## config.mk

```make
export PLATFORM = ihp-sg13g2
export DESIGN_NAME = serial_add_scheduler
export DESIGN_NICKNAME = d
export VERILOG_FILES = /design/src/rtl/serial_add_scheduler.sv
export SDC_FILE = /design/constraint.sdc
export NUM_CORES = 1
export LEC_CHECK = 0
export ABC_CLOCK_PERIOD_IN_PS = 1110
export BUFFER_PORTS_ARGS = -buffer_cell sg13g2_buf_4
export CAP_MARGIN = 20
export CORE_MARGIN = 18
export CORE_UTILIZATION = 54
export DETAILED_ROUTE_END_ITERATION = 8
export PLACE_DENSITY = 0.8
export SYNTH_ARGS = -nofsm -noshare
export SYNTH_HDL_FRONTEND = slang
export SYNTH_SLANG_ARGS = --single-unit
```

## constraint.sdc

```tcl
create_clock -name clk -period 1.11 [get_ports clk]
set_input_delay 0.222 -clock clk [delete_from_list [all_inputs] [get_ports clk]]
set_output_delay 0.222 -clock clk [all_outputs]
set_load 0.02 [all_outputs]
```

## src/rtl/serial_add_scheduler.sv

```systemverilog
// serial_add_scheduler: one shared full-adder cell serves two requesters.
// The operation is computed bit-serially, LSB first, with the carry held in a flop.
// Round-robin arbitration happens in IDLE. The result is returned on a valid/ready port.
module serial_add_scheduler #(
  parameter int WIDTH = 4
) (
  input  logic             clk,
  input  logic             rst_n,
  input  logic             req0_valid,
  input  logic [WIDTH-1:0] req0_a,
  input  logic [WIDTH-1:0] req0_b,
  input  logic             req0_ci,
  output logic             req0_ready,
  input  logic             req1_valid,
  input  logic [WIDTH-1:0] req1_a,
  input  logic [WIDTH-1:0] req1_b,
  input  logic             req1_ci,
  output logic             req1_ready,
  output logic             res_valid,
  input  logic             res_ready,
  output logic [WIDTH-1:0] res_sum,
  output logic             res_cout,
  output logic             res_id
);

  localparam int CW = (WIDTH > 1) ? $clog2(WIDTH) : 1;

  typedef enum logic [1:0] {IDLE, RUN, DONE} state_t;

  state_t           state;
  state_t           state_next;
  logic [WIDTH-1:0] a_sh;
  logic [WIDTH-1:0] b_sh;
  logic [WIDTH-1:0] sum_sh;
  logic [WIDTH-1:0] sum_next;
  logic [CW-1:0]    bit_cnt;
  logic             carry;
  logic             carry_next;
  logic             bit_s;
  logic             id_q;
  logic             last_grant;
  logic             last_bit;
  logic             accept;

  // A tie goes to the requester that was not granted last. Both readies are held low during reset.
  assign req0_ready = rst_n & (state == IDLE) & req0_valid & (~req1_valid | last_grant);
  assign req1_ready = rst_n & (state == IDLE) & req1_valid & (~req0_valid | ~last_grant);
  assign accept     = req0_ready | req1_ready;
  assign last_bit   = (bit_cnt == CW'(WIDTH - 1));

  // This is the shared full-adder cell. It also forms the next sum register, with the new bit at the MSB.
  always_comb begin
    bit_s      = a_sh[0] ^ b_sh[0] ^ carry;
    carry_next = (a_sh[0] & b_sh[0]) | (b_sh[0] & carry) | (carry & a_sh[0]);
    sum_next   = sum_sh >> 1;
    sum_next[WIDTH-1] = bit_s;
  end

  // State register.
  always_ff @(posedge clk) begin
    if (!rst_n) state <= IDLE;
    else        state <= state_next;
  end

  // Next-state logic: accept in IDLE, run WIDTH bit cycles, then hold in DONE until the handshake.
  always_comb begin
    state_next = state;
    unique case (state)
      IDLE:    if (accept) state_next = RUN;
      RUN:     if (last_bit) state_next = DONE;
      DONE:    if (res_ready) state_next = IDLE;
      default: state_next = IDLE;
    endcase
  end

  // Datapath: operand latch, serial shift, result capture and result handshake.
  always_ff @(posedge clk) begin
    if (!rst_n) begin
      a_sh       <= '0;
      b_sh       <= '0;
      sum_sh     <= '0;
      carry      <= 1'b0;
      bit_cnt    <= '0;
      id_q       <= 1'b0;
      last_grant <= 1'b1;
      res_valid  <= 1'b0;
      res_sum    <= '0;
      res_cout   <= 1'b0;
      res_id     <= 1'b0;
    end else begin
      unique case (state)
        IDLE: begin
          if (accept) begin
            a_sh       <= req1_ready ? req1_a  : req0_a;
            b_sh       <= req1_ready ? req1_b  : req0_b;
            carry      <= req1_ready ? req1_ci : req0_ci;
            id_q       <= req1_ready;
            last_grant <= req1_ready;
            bit_cnt    <= '0;
          end
        end
        RUN: begin
          a_sh    <= a_sh >> 1;
          b_sh    <= b_sh >> 1;
          sum_sh  <= sum_next;
          carry   <= carry_next;
          bit_cnt <= bit_cnt + CW'(1);
          if (last_bit) begin
            res_sum   <= sum_next;
            res_cout  <= carry_next;
            res_id    <= id_q;
            res_valid <= 1'b1;
          end
        end
        DONE: begin
          if (res_ready) res_valid <= 1'b0;
        end
        default: begin
        end
      endcase
    end
  end

endmodule

```

==> metrics.md, run 1 <==
| Metric | Value |
|---|---|
| Total cell area at the placement stage | `3110 µm²` |
| Post-synthesis instance area | `2470 µm²` |
| Highest clock rate | `935 MHz` |
| Port-buffer cells | `31` |
| Final antenna diode count | `0` |
| Total power divided by cell area | `546 nW/µm²` |
| Leakage dissipation | `87.9 nW` |
| HPWL Detailed | `3840 µm` |
| Placement Rows | `17` |
| Warnings, synthesis | `1` |
| Average detailed-routed wire length per instance | `20.9 µm` |
| Global-route wire length before repair | `7800 µm` |
| GR Overflow Total | `0` |
| Placeable Area | `4320 µm²` |
| Startpoint type of the worst setup path | `flop` |
| Largest fanout of any net on the critical path | `3` |
| Area occupied by multi-input gates | `1120 µm²` |
| Number of clock sinks seen by CTS | `25` |
| Largest buffer count on any clock path | `2` |
| Setup total negative slack | `0 ns` |
| Worst min path class | `in -> reg` |
| Number of I/O pins | `32` |
| Average vias per placed instance | `5.20` |
| Total Wirelength | `4860 µm` |
| Slew Limit Fails | `0` |
| Die ar. | `10700 µm²` |
| Worst-case clock skew | `0.00760 ns` |
| Final setup viols | `0` |
| Kind of end point of the critical path | `output pin` |
| Status | `finished clean` |
| Area added between synthesis and finish | `32.9%` |
| Antenna viol nets, final | `0` |
| Routability congestion estimate | `0.509` |
| Clock latency on the worst-skew pair | `0.21 ns` |
| Worst endpoint required time | `0.89 ns` |
| Final std cell area, no fill | `3280 µm²` |
| Relative slew slack | `93.4%` |
| Post-Syn Area per Cell | `15.9 µm²` |
| Critical path type | `reg -> out` |
| Tmin final | `1.07 ns` |
| Distinct cells, synth | `25` |
| Clk root buf | `buf_2` |
| DR iter-0 viols | `55` |
| CTS buffer count | `5` |
| Flops & latches, synth | `25` |
| Maximum number of pins on one net before global-route repair | `9` |
| Initial antenna violation count | `0` |
| Sequential cell area in the final layout | `1230 µm²` |
| Total DRC errors in the routed layout | `0` |
| Tap cells | `0` |
| Via count of the first global-routing pass | `1297` |
| Clk pin slew, worst setup/hold paths | `0.08 ns` |
| Data arrival at the endpoint of the critical path | `0.85 ns` |
| Pin slew with the least headroom to its limit | `0.165 ns` |
| Maximum Capacitance Violations | `0` |
| Total number of vias | `1212` |
| GRT Resource Usage Total | `6.74%` |
| Layout fillers | `180` |
| DIE HEIGHT | `104 µm` |
| Deepest level of the CTS H-tree | `2` |
| Clock tree from TritonCTS | `done` |
| Gate count after technology mapping | `155` |
| Starting density of the core | `57.2%` |
| Count of endpoints failing hold in the final timing report | `0` |
| Ratio of final minimum period to clock period | `96.3%` |
| Max-fanout violation count | `0` |
| Pre-Repair DR Iteration Count | `4` |
| Unrepaired setup endpoints after global routing | `yes` |
| Proportion of layout cells with a drive suffix above 1 | `21.9%` |
| Sequential element share of the synthesized area | `49.6%` |
| Overall die width | `104 µm` |
| Max IR drop VDD | `3140 µV` |
| Total number of nets in the final design | `255` |
-- path summary, 6_finish.rpt --
path              startpoint          to  slack (ns)  cells after the start
hold reg to reg      a_sh[1]     a_sh[1]        0.30                      2
setup reg to reg  last_grant     a_sh[0]        0.06                      6
setup / recovery    state[1]  req0_ready        0.04                      4
hold / removal         rst_n  last_grant        0.18                      2
-- metal layers --
metal   track usage, %  routed length (µm)  vias to the layer above
Metal1               -                   -                      671
Metal5               0                   0                        -
Metal4               0                  75                        0
Metal3            10.3                2000                       18
Metal2            17.6                2790                      523
-- final cells by class --
| type | instances | share of cell area [%] |
|---|---|---|
| Inverter | 7 | 1.16 |
| Sequential cell | 25 | 37.4 |
| Multi-Input combinational cell | 115 | 34.0 |
| Tie cell | 25 | 5.53 |
| Clock buffer | 5 | 1.38 |
| Clock inverter | 3 | 0.498 |
| Timing Repair Buffer | 53 | 20.0 |
-- state kept, by name, indices dropped and copies added (netlist names) --
signal and flops:
res_id 1, res_sum 4, res_cout 1, state 2, last_grant 1, sum_sh 3, bit_cnt 2, res_valid 1
a_sh 4, carry 1, b_sh 4, id_q 1
-- kinds of logic after synthesis --
group                  synth area share [%]
AO/OA/AOI/OAI                          15.5
AND/OR/NAND/NOR                        21.7
buffers and inverters                  5.14
XOR/XNOR                               1.18
other                                 0.294
multiplexers                           6.61
flip-flops                             49.6
-- worst max-delay path, cell delays in order (launching register included) --
cell,delay (ns)
dfrbpq_2,0.21
nor2_2,0.08
and2_2,0.13
and3_1,0.14
buf_8,0.09
-- synth_stat cells, drive strengths merged --
library cell	n	share of area, %
a22oi	2	0.88
nand3	3	1.1
nand2b	5	1.8
and3	2	1.0
nor2b	3	1.1
nor3	3	1.1
nor2	20	6.2
buf	7	3.6
inv	7	1.5
xnor2	2	1.2
and4	1	0.59
a21o	3	1.5
o21ai	22	8.1
a21oi	13	5.0
nand2	19	5.6
mux2	9	6.6
dfrbpq	25	50
or3	1	0.51
tiehi	1	0.29
and2	6	2.2
nand4	1	0.44
-- power by group --
group,internal [mW],switching [mW],total [mW]
Clock,0.0989,0.194,0.292
Sequential,1.26,0.0217,1.28
Combinational,0.116,0.103,0.219
-- cells in the final DEF (no fill, tap or decap) --
| master | n |
|---|---|
| xnor2_1 | 2 |
| tiehi | 25 |
| and2_1 | 5 |
| nand2_1 | 19 |
| dfrbpq_2 | 2 |
| nor2b_1 | 2 |
| a21oi_2 | 1 |
| buf_8 | 3 |
| buf_1 | 14 |
| buf_2 | 12 |
| nand2b_1 | 5 |
| nor2_2 | 2 |
| nor3_1 | 3 |
| nand4_1 | 1 |
| dfrbpq_1 | 23 |
| a21oi_1 | 12 |
| a21o_1 | 3 |
| and2_2 | 1 |
| buf_4 | 29 |
| and4_1 | 1 |
| or3_1 | 1 |
| nand3_1 | 3 |
| and3_1 | 2 |
| nor2b_2 | 1 |
| mux2_1 | 9 |
| a22oi_1 | 2 |
| inv_1 | 10 |
| nor2_1 | 18 |
| o21ai_1 | 22 |
-- through the flow --
stage               power [mW]  std cells  hold WS (ns)  worst slack (ns)  util (%)
floorplan                 1.42        179         0.264             0.122         -
global placement          1.49        217         0.277            0.0560      72.0
detailed placement        1.50        217         0.281            0.0120      72.0
CTS                       1.78        227         0.171           0.00559      74.2
global route              1.86        233         0.157           -0.0653      76.0
finish                    1.79        233         0.179            0.0410      76.0
-- what timing repair did --
action,in CTS,in global routing
hold endpoints to repair,0,0
setup buffers,2,6
resized for setup,4,11
pin swaps,2,4
hold buffers,0,0
endpoints found under the setup margin,4,18
(Power assumes the default switching activity.)
==> run 2: changes to the inputs <==
--- a/config.mk
+++ b/config.mk
@@ -8,10 +8,12 @@
 export ABC_CLOCK_PERIOD_IN_PS = 1110
 export BUFFER_PORTS_ARGS = -buffer_cell sg13g2_buf_4
 export CAP_MARGIN = 20
+export CELL_PAD_IN_SITES_DETAIL_PLACEMENT = 0
+export CELL_PAD_IN_SITES_GLOBAL_PLACEMENT = 2
 export CORE_MARGIN = 18
-export CORE_UTILIZATION = 54
+export CORE_UTILIZATION = 35
 export DETAILED_ROUTE_END_ITERATION = 8
-export PLACE_DENSITY = 0.8
+export PLACE_DENSITY_LB_ADDON = 0.1
 export SYNTH_ARGS = -nofsm -noshare
 export SYNTH_HDL_FRONTEND = slang
 export SYNTH_SLANG_ARGS = --single-unit
==> run 2 against run 1 <==
Net effect: first-iteration DRC count decreased by 11%; combinational power is 3% lower; critical path depth increased by 1; wire length decreased by 3.9%; flip-flop and latch count stayed put; cell count is 0.86% higher; non-clock buffer count increased by 2; highest routed layer is now Metal3.
==> metrics.md, run 2 (same netlist as run 1, synthesis figures left out) <==
| Metric | Value |
|---|---|
| Tap cells | `0` |
| DR iter-0 viols | `49` |
| Quantity of hold-fixing buffers added after cts | `0` |
| Starting density of the core | `37.2%` |
| DIE HEIGHT | `120 µm` |
| Maximum Capacitance Violations | `0` |
| Total power divided by cell area | `565 nW/µm²` |
| Average vias per placed instance | `5.17` |
| Worst Reg-to-Reg Cells | `7` |
| Area added between synthesis and finish | `35.0%` |
| Status | `finished clean` |
| Post-Route Hold Slack | `0.186 ns` |
| Max IR drop VDD | `5210 µV` |
| GR Overflow Total | `0` |
| Ratio of final minimum period to clock period | `97.5%` |
| Clock latency on the worst-skew pair | `0.20 ns` |
| Biggest regs | `a_sh (4), b_sh (4), res_sum (4)` |
| Total DRC errors in the routed layout | `0` |
| Antenna viol nets, final | `0` |
| Worst Setup SP | `state[1]` |
| Crit-path slowest cell | `dfrbpq_2` |
| Worst-case clock skew | `0.00544 ns` |
| Count of endpoints failing hold in the final timing report | `0` |
| Highest-count cells in the layout ignoring fill and taps | `buf_4, tiehi, dfrbpq_1` |
| Critical path type | `reg -> out` |
| Total number of vias | `1214` |
| Pin slew with the least headroom to its limit | `0.176 ns` |
| CTS buffer count | `5` |
| Worst min path class | `in -> reg` |
| Tmin final | `1.08 ns` |
| Finished Layout Cells | `235` |
| Deepest level of the CTS H-tree | `2` |
| Final antenna diode count | `0` |
| Total number of nets in the final design | `257` |
| Clock tree from TritonCTS | `done` |
| Largest fanout of any net on the critical path | `2` |
| Largest buffer count on any clock path | `2` |
| Slew Limit Fails | `0` |
| Final core utilization | `50.3%` |
| Startpoint of the lowest-slack register-to-register path | `state[0]` |
| Port-buffer cells | `31` |
| Placed cell count | `219` |
| Proportion of layout cells with a drive suffix above 1 | `21.3%` |
| Pre-Repair DR Iteration Count | `4` |
| Number of I/O pins | `32` |
| Unrepaired setup endpoints after global routing | `yes` |
| Die ar. | `14400 µm²` |
| Highest clock rate | `924 MHz` |
| Global-route wire length before repair | `7370 µm` |
| Average detailed-routed wire length per instance | `19.9 µm` |
| Total Wirelength | `4670 µm` |
| Routability congestion estimate | `0.512` |
| HPWL Detailed | `3610 µm` |
| Relative slew slack | `93.0%` |
| Via count of the first global-routing pass | `1304` |
| Placement Rows | `21` |
| Final setup viols | `0` |
| Most common cell after layout, fill and taps aside | `buf_4` |
| Placeable Area | `6630 µm²` |
| Overall die width | `120 µm` |
| CP max stage delay | `0.20 ns` |
| Max-fanout violation count | `0` |
| Data arrival at the endpoint of the critical path | `0.86 ns` |
| Total power after layout | `1.88 mW` |
| Initial antenna violation count | `0` |
| Maximum number of pins on one net before global-route repair | `9` |
| Number of clock sinks seen by CTS | `25` |
| Endpoint of the most critical register-to-register path | `b_sh[2]` |
| CP cell instances | `nor2_2 -> buf_2 -> and2_1 -> and3_1 -> buf_8` |
| Worst endpoint required time | `0.89 ns` |
| Clk root buf | `buf_4` |
| Startpoint type of the worst setup path | `flop` |
| GRT Resource Usage Total | `4.67%` |
| End of the critical path | `req0_ready` |
| Leakage dissipation | `216 nW` |
| Kind of end point of the critical path | `output pin` |
| Setup slack on the worst flop-to-flop path | `0.07 ns` |
| Clk pin slew, worst setup/hold paths | `0.05 ns` |
-- run 2: how the worst min path moves through the flow --
stage,startpoint,end,slack [ns],cells past startpoint
global placement,b_sh[1],b_sh[1],0.28,2
detailed placement,a_sh[1],a_sh[1],0.28,2
global route,rst_n,bit_cnt[0],0.18,2
CTS,rst_n,bit_cnt[0],0.18,2
finish,rst_n,bit_cnt[0],0.19,2
floorplan,a_sh[1],a_sh[1],0.26,2
-- run 2: where the power goes --
part	total [mW]	switching, mW	internal, mW
Clock	0.385	0.210	0.175
Combinational	0.212	0.0953	0.117
Sequential	1.29	0.0210	1.27
Total	1.88	0.326	1.56
-- run 2: routing by layer --
layer	GRT usage, %	wire, µm	vias up
Metal5	0	0	-
Metal1	-	-	676
Metal4	0	0	0
Metal3	8.32	2220	0
Metal2	10.6	2460	538
-- run 2: cell type report --
cell class / count / area [µm²]
timing repair buffer: 55 / 682
fill: 423 / 3300
inverter: 7 / 38.1
clock buffer: 5 / 72.6
multi-input combinational: 115 / 1110
clock inverter: 3 / 16.3
sequential: 25 / 1230
tie: 25 / 181
-- run 2: critical path, delay by kind of cell, from the launching register on --
| family | cells | cell delay [ns] |
|---|---|---|
| buf+inv | 2 | 0.16 |
| simple gates | 3 | 0.29 |
| flops | 1 | 0.20 |
-- run 2: per-stage QoR --
step / worst slack [ns] / area, µm² / setup TNS (ns)
final: 0.0282 / 3330 / 0
after global routing: -0.0385 / 3330 / -0.134
after CTS: 0.0156 / 3260 / 0
after detailed placement: 0.0335 / 3140 / 0
after global placement: 0.0583 / 3140 / 0
after floorplan: 0.122 / 2640 / 0
-- run 2: timing repair --
item / CTS / global route
setup buffers: 4 / 4
gates resized for setup: 3 / 8
endpoints found under the setup margin: 2 / 15
gates cloned: 0 / 0
pin swaps: 0 / 4
==> run 3: changes to the inputs <==
--- a/config.mk
+++ b/config.mk
@@ -14,6 +14,7 @@
 export CORE_UTILIZATION = 35
 export DETAILED_ROUTE_END_ITERATION = 8
 export PLACE_DENSITY_LB_ADDON = 0.1
+export REMOVE_ABC_BUFFERS = 1
 export SYNTH_ARGS = -nofsm -noshare
 export SYNTH_HDL_FRONTEND = slang
 export SYNTH_SLANG_ARGS = --single-unit
==> run 3 against run 2 <==
Net effect: non-clock buffer count is 2 lower; clock-buffer cell count stayed put; clock skew decreased by 0.0039 ns; maximum frequency down 1.0%; die area unchanged; first-iteration DRC count down 14%; critical path depth stayed put; cell count is 0.85% lower; critical endpoint unchanged; highest routed layer is now Metal4.
==> metrics.md, run 3 (same netlist as run 1, synthesis figures left out) <==
| Metric | Value |
|---|---|
| Clk root buf | `buf_4` |
| Clock latency on the worst-skew pair | `0.19 ns` |
| Antenna viol nets, final | `0` |
| Worst Reg-to-Reg Cells | `6` |
| Placeable Area | `6630 µm²` |
| Proportion of layout cells with a drive suffix above 1 | `19.3%` |
| Average detailed-routed wire length per instance | `20.4 µm` |
| Leakage dissipation | `225 nW` |
| Relative slew slack | `92.1%` |
| Count of endpoints failing hold in the final timing report | `0` |
| Highest clock rate | `915 MHz` |
| Worst-case clock skew | `0.00157 ns` |
| Setup total negative slack | `0 ns` |
| Endpoint of the most critical register-to-register path | `b_sh[2]` |
| GRT Resource Usage Total | `4.79%` |
| Maximum number of pins on one net before global-route repair | `9` |
| Final antenna diode count | `0` |
| Total number of vias | `1150` |
| Biggest regs | `a_sh (4), b_sh (4), res_sum (4)` |
| GR Overflow Total | `0` |
| Slew Limit Fails | `0` |
| Startpoint of the lowest-slack register-to-register path | `state[0]` |
| Clock tree from TritonCTS | `done` |
| Total power divided by cell area | `568 nW/µm²` |
| Highest-count cells in the layout ignoring fill and taps | `buf_4, tiehi, dfrbpq_1` |
| Maximum Capacitance Violations | `0` |
| Port-buffer cells | `31` |
| Starting density of the core | `37.2%` |
| Tmin final | `1.09 ns` |
| Worst Setup SP | `state[0]` |
| Total DRC errors in the routed layout | `0` |
| Max IR drop VDD | `4060 µV` |
| Initial antenna violation count | `0` |
| CP cell instances | `nor2_2 -> buf_2 -> and2_2 -> and3_1 -> buf_8` |
| CTS buffer count | `5` |
| Layout fillers | `404` |
| Setup slack on the worst flop-to-flop path | `0.08 ns` |
| Global-route wire length before repair | `7510 µm` |
| DR iter-0 viols | `42` |
| Deepest level of the CTS H-tree | `2` |
| HPWL Detailed | `3760 µm` |
| Number of I/O pins | `32` |
| Routability congestion estimate | `0.503` |
| Worst min path class | `in -> reg` |
| Pin slew with the least headroom to its limit | `0.199 ns` |
| Total Wirelength | `4760 µm` |
| Ratio of final minimum period to clock period | `98.4%` |
| Startpoint type of the worst setup path | `flop` |
| Final std cell area, no fill | `3300 µm²` |
| Die ar. | `14400 µm²` |
| Critical path type | `reg -> out` |
| DIE HEIGHT | `120 µm` |
| Crit-path slowest cell | `dfrbpq_2` |
| Total cell area at the placement stage | `3120 µm²` |
| Average vias per placed instance | `4.94` |
| Total number of nets in the final design | `255` |
| End of the critical path | `req0_ready` |
| Overall die width | `120 µm` |
| Worst endpoint required time | `0.89 ns` |
| CP max stage delay | `0.22 ns` |
| Largest fanout of any net on the critical path | `5` |
| Data arrival at the endpoint of the critical path | `0.87 ns` |
| Tap cells | `0` |
| Placement Rows | `21` |
| Final setup viols | `0` |
| Max-fanout violation count | `0` |
| Via count of the first global-routing pass | `1247` |
| Number of clock sinks seen by CTS | `25` |
| Launch point of the worst hold path | `rst_n` |
| Clk pin slew, worst setup/hold paths | `0.05 ns` |
| Area added between synthesis and finish | `33.5%` |
| Most common cell after layout, fill and taps aside | `buf_4` |
| Total power after layout | `1.87 mW` |
| Status | `finished clean` |
| Kind of end point of the critical path | `output pin` |
| Pre-Repair DR Iteration Count | `4` |
| Largest buffer count on any clock path | `2` |
| Unrepaired setup endpoints after global routing | `yes` |
## run 3: final cells by class
type                       instances  area [µm²]  area share (%)
tie                               25         181            5.50
clock buffer                       5        72.6            2.20
clock inverter                     3        16.3           0.495
multi-input combinational        115        1110            33.7
timing repair buffer              53         648            19.6
inverter                           7        38.1            1.16
sequential                        25        1230            37.3
## run 3: critical path: cells and delay by family, from the launching register on
family | cells | cell delay, ns
buffers and inverters | 2 | 0.16
and+or+nand+nor | 3 | 0.30
DFF | 1 | 0.22
## run 3: power breakdown
group          total, mW  internal (mW)  switching (mW)
combinational      0.210          0.114          0.0966
sequential          1.29           1.27          0.0224
clock              0.375          0.175           0.200
total               1.87           1.56           0.319
## run 3: worst min path at each step
stage | to | cells past startpoint
finish | last_grant | 2
global route | bit_cnt[0] | 2
CTS | last_grant | 2
detailed placement | b_sh[1] | 2
global placement | a_sh[1] | 2
floorplan | a_sh[1] | 2
## run 3: repair_timing
action,in CTS,in global routing
setup endpoints to repair,2,2
endpoints found under the hold margin,0,0
pin swaps,2,2
resized for setup,4,3
hold buffers,0,0
setup buffers,1,8
## run 3: metal layers
metal   vias to the layer above  GRT usage (%)  wire (µm)
Metal1                      672              -          -
Metal2                      470           11.8       2680
Metal3                        8           7.82       2050
Metal4                        0              0         33
Metal5                        -              0          0
## run 3: metrics by stage
| step | util (%) | worst slack [ns] | std cells | hold slack [ns] |
|---|---|---|---|---|
| 6_report | 49.7 | 0.0173 | 233 | 0.197 |
| 5_1_grt | 49.7 | -0.0506 | 233 | 0.190 |
| 4_1_cts | 48.5 | -0.0156 | 225 | 0.193 |
| 3_5_place_dp | 47.0 | 0.0566 | 216 | 0.279 |
| 3_3_place_gp | 47.0 | 0.0762 | 216 | 0.275 |
| 2_1_floorplan | - | -0.0686 | 172 | 0.264 |
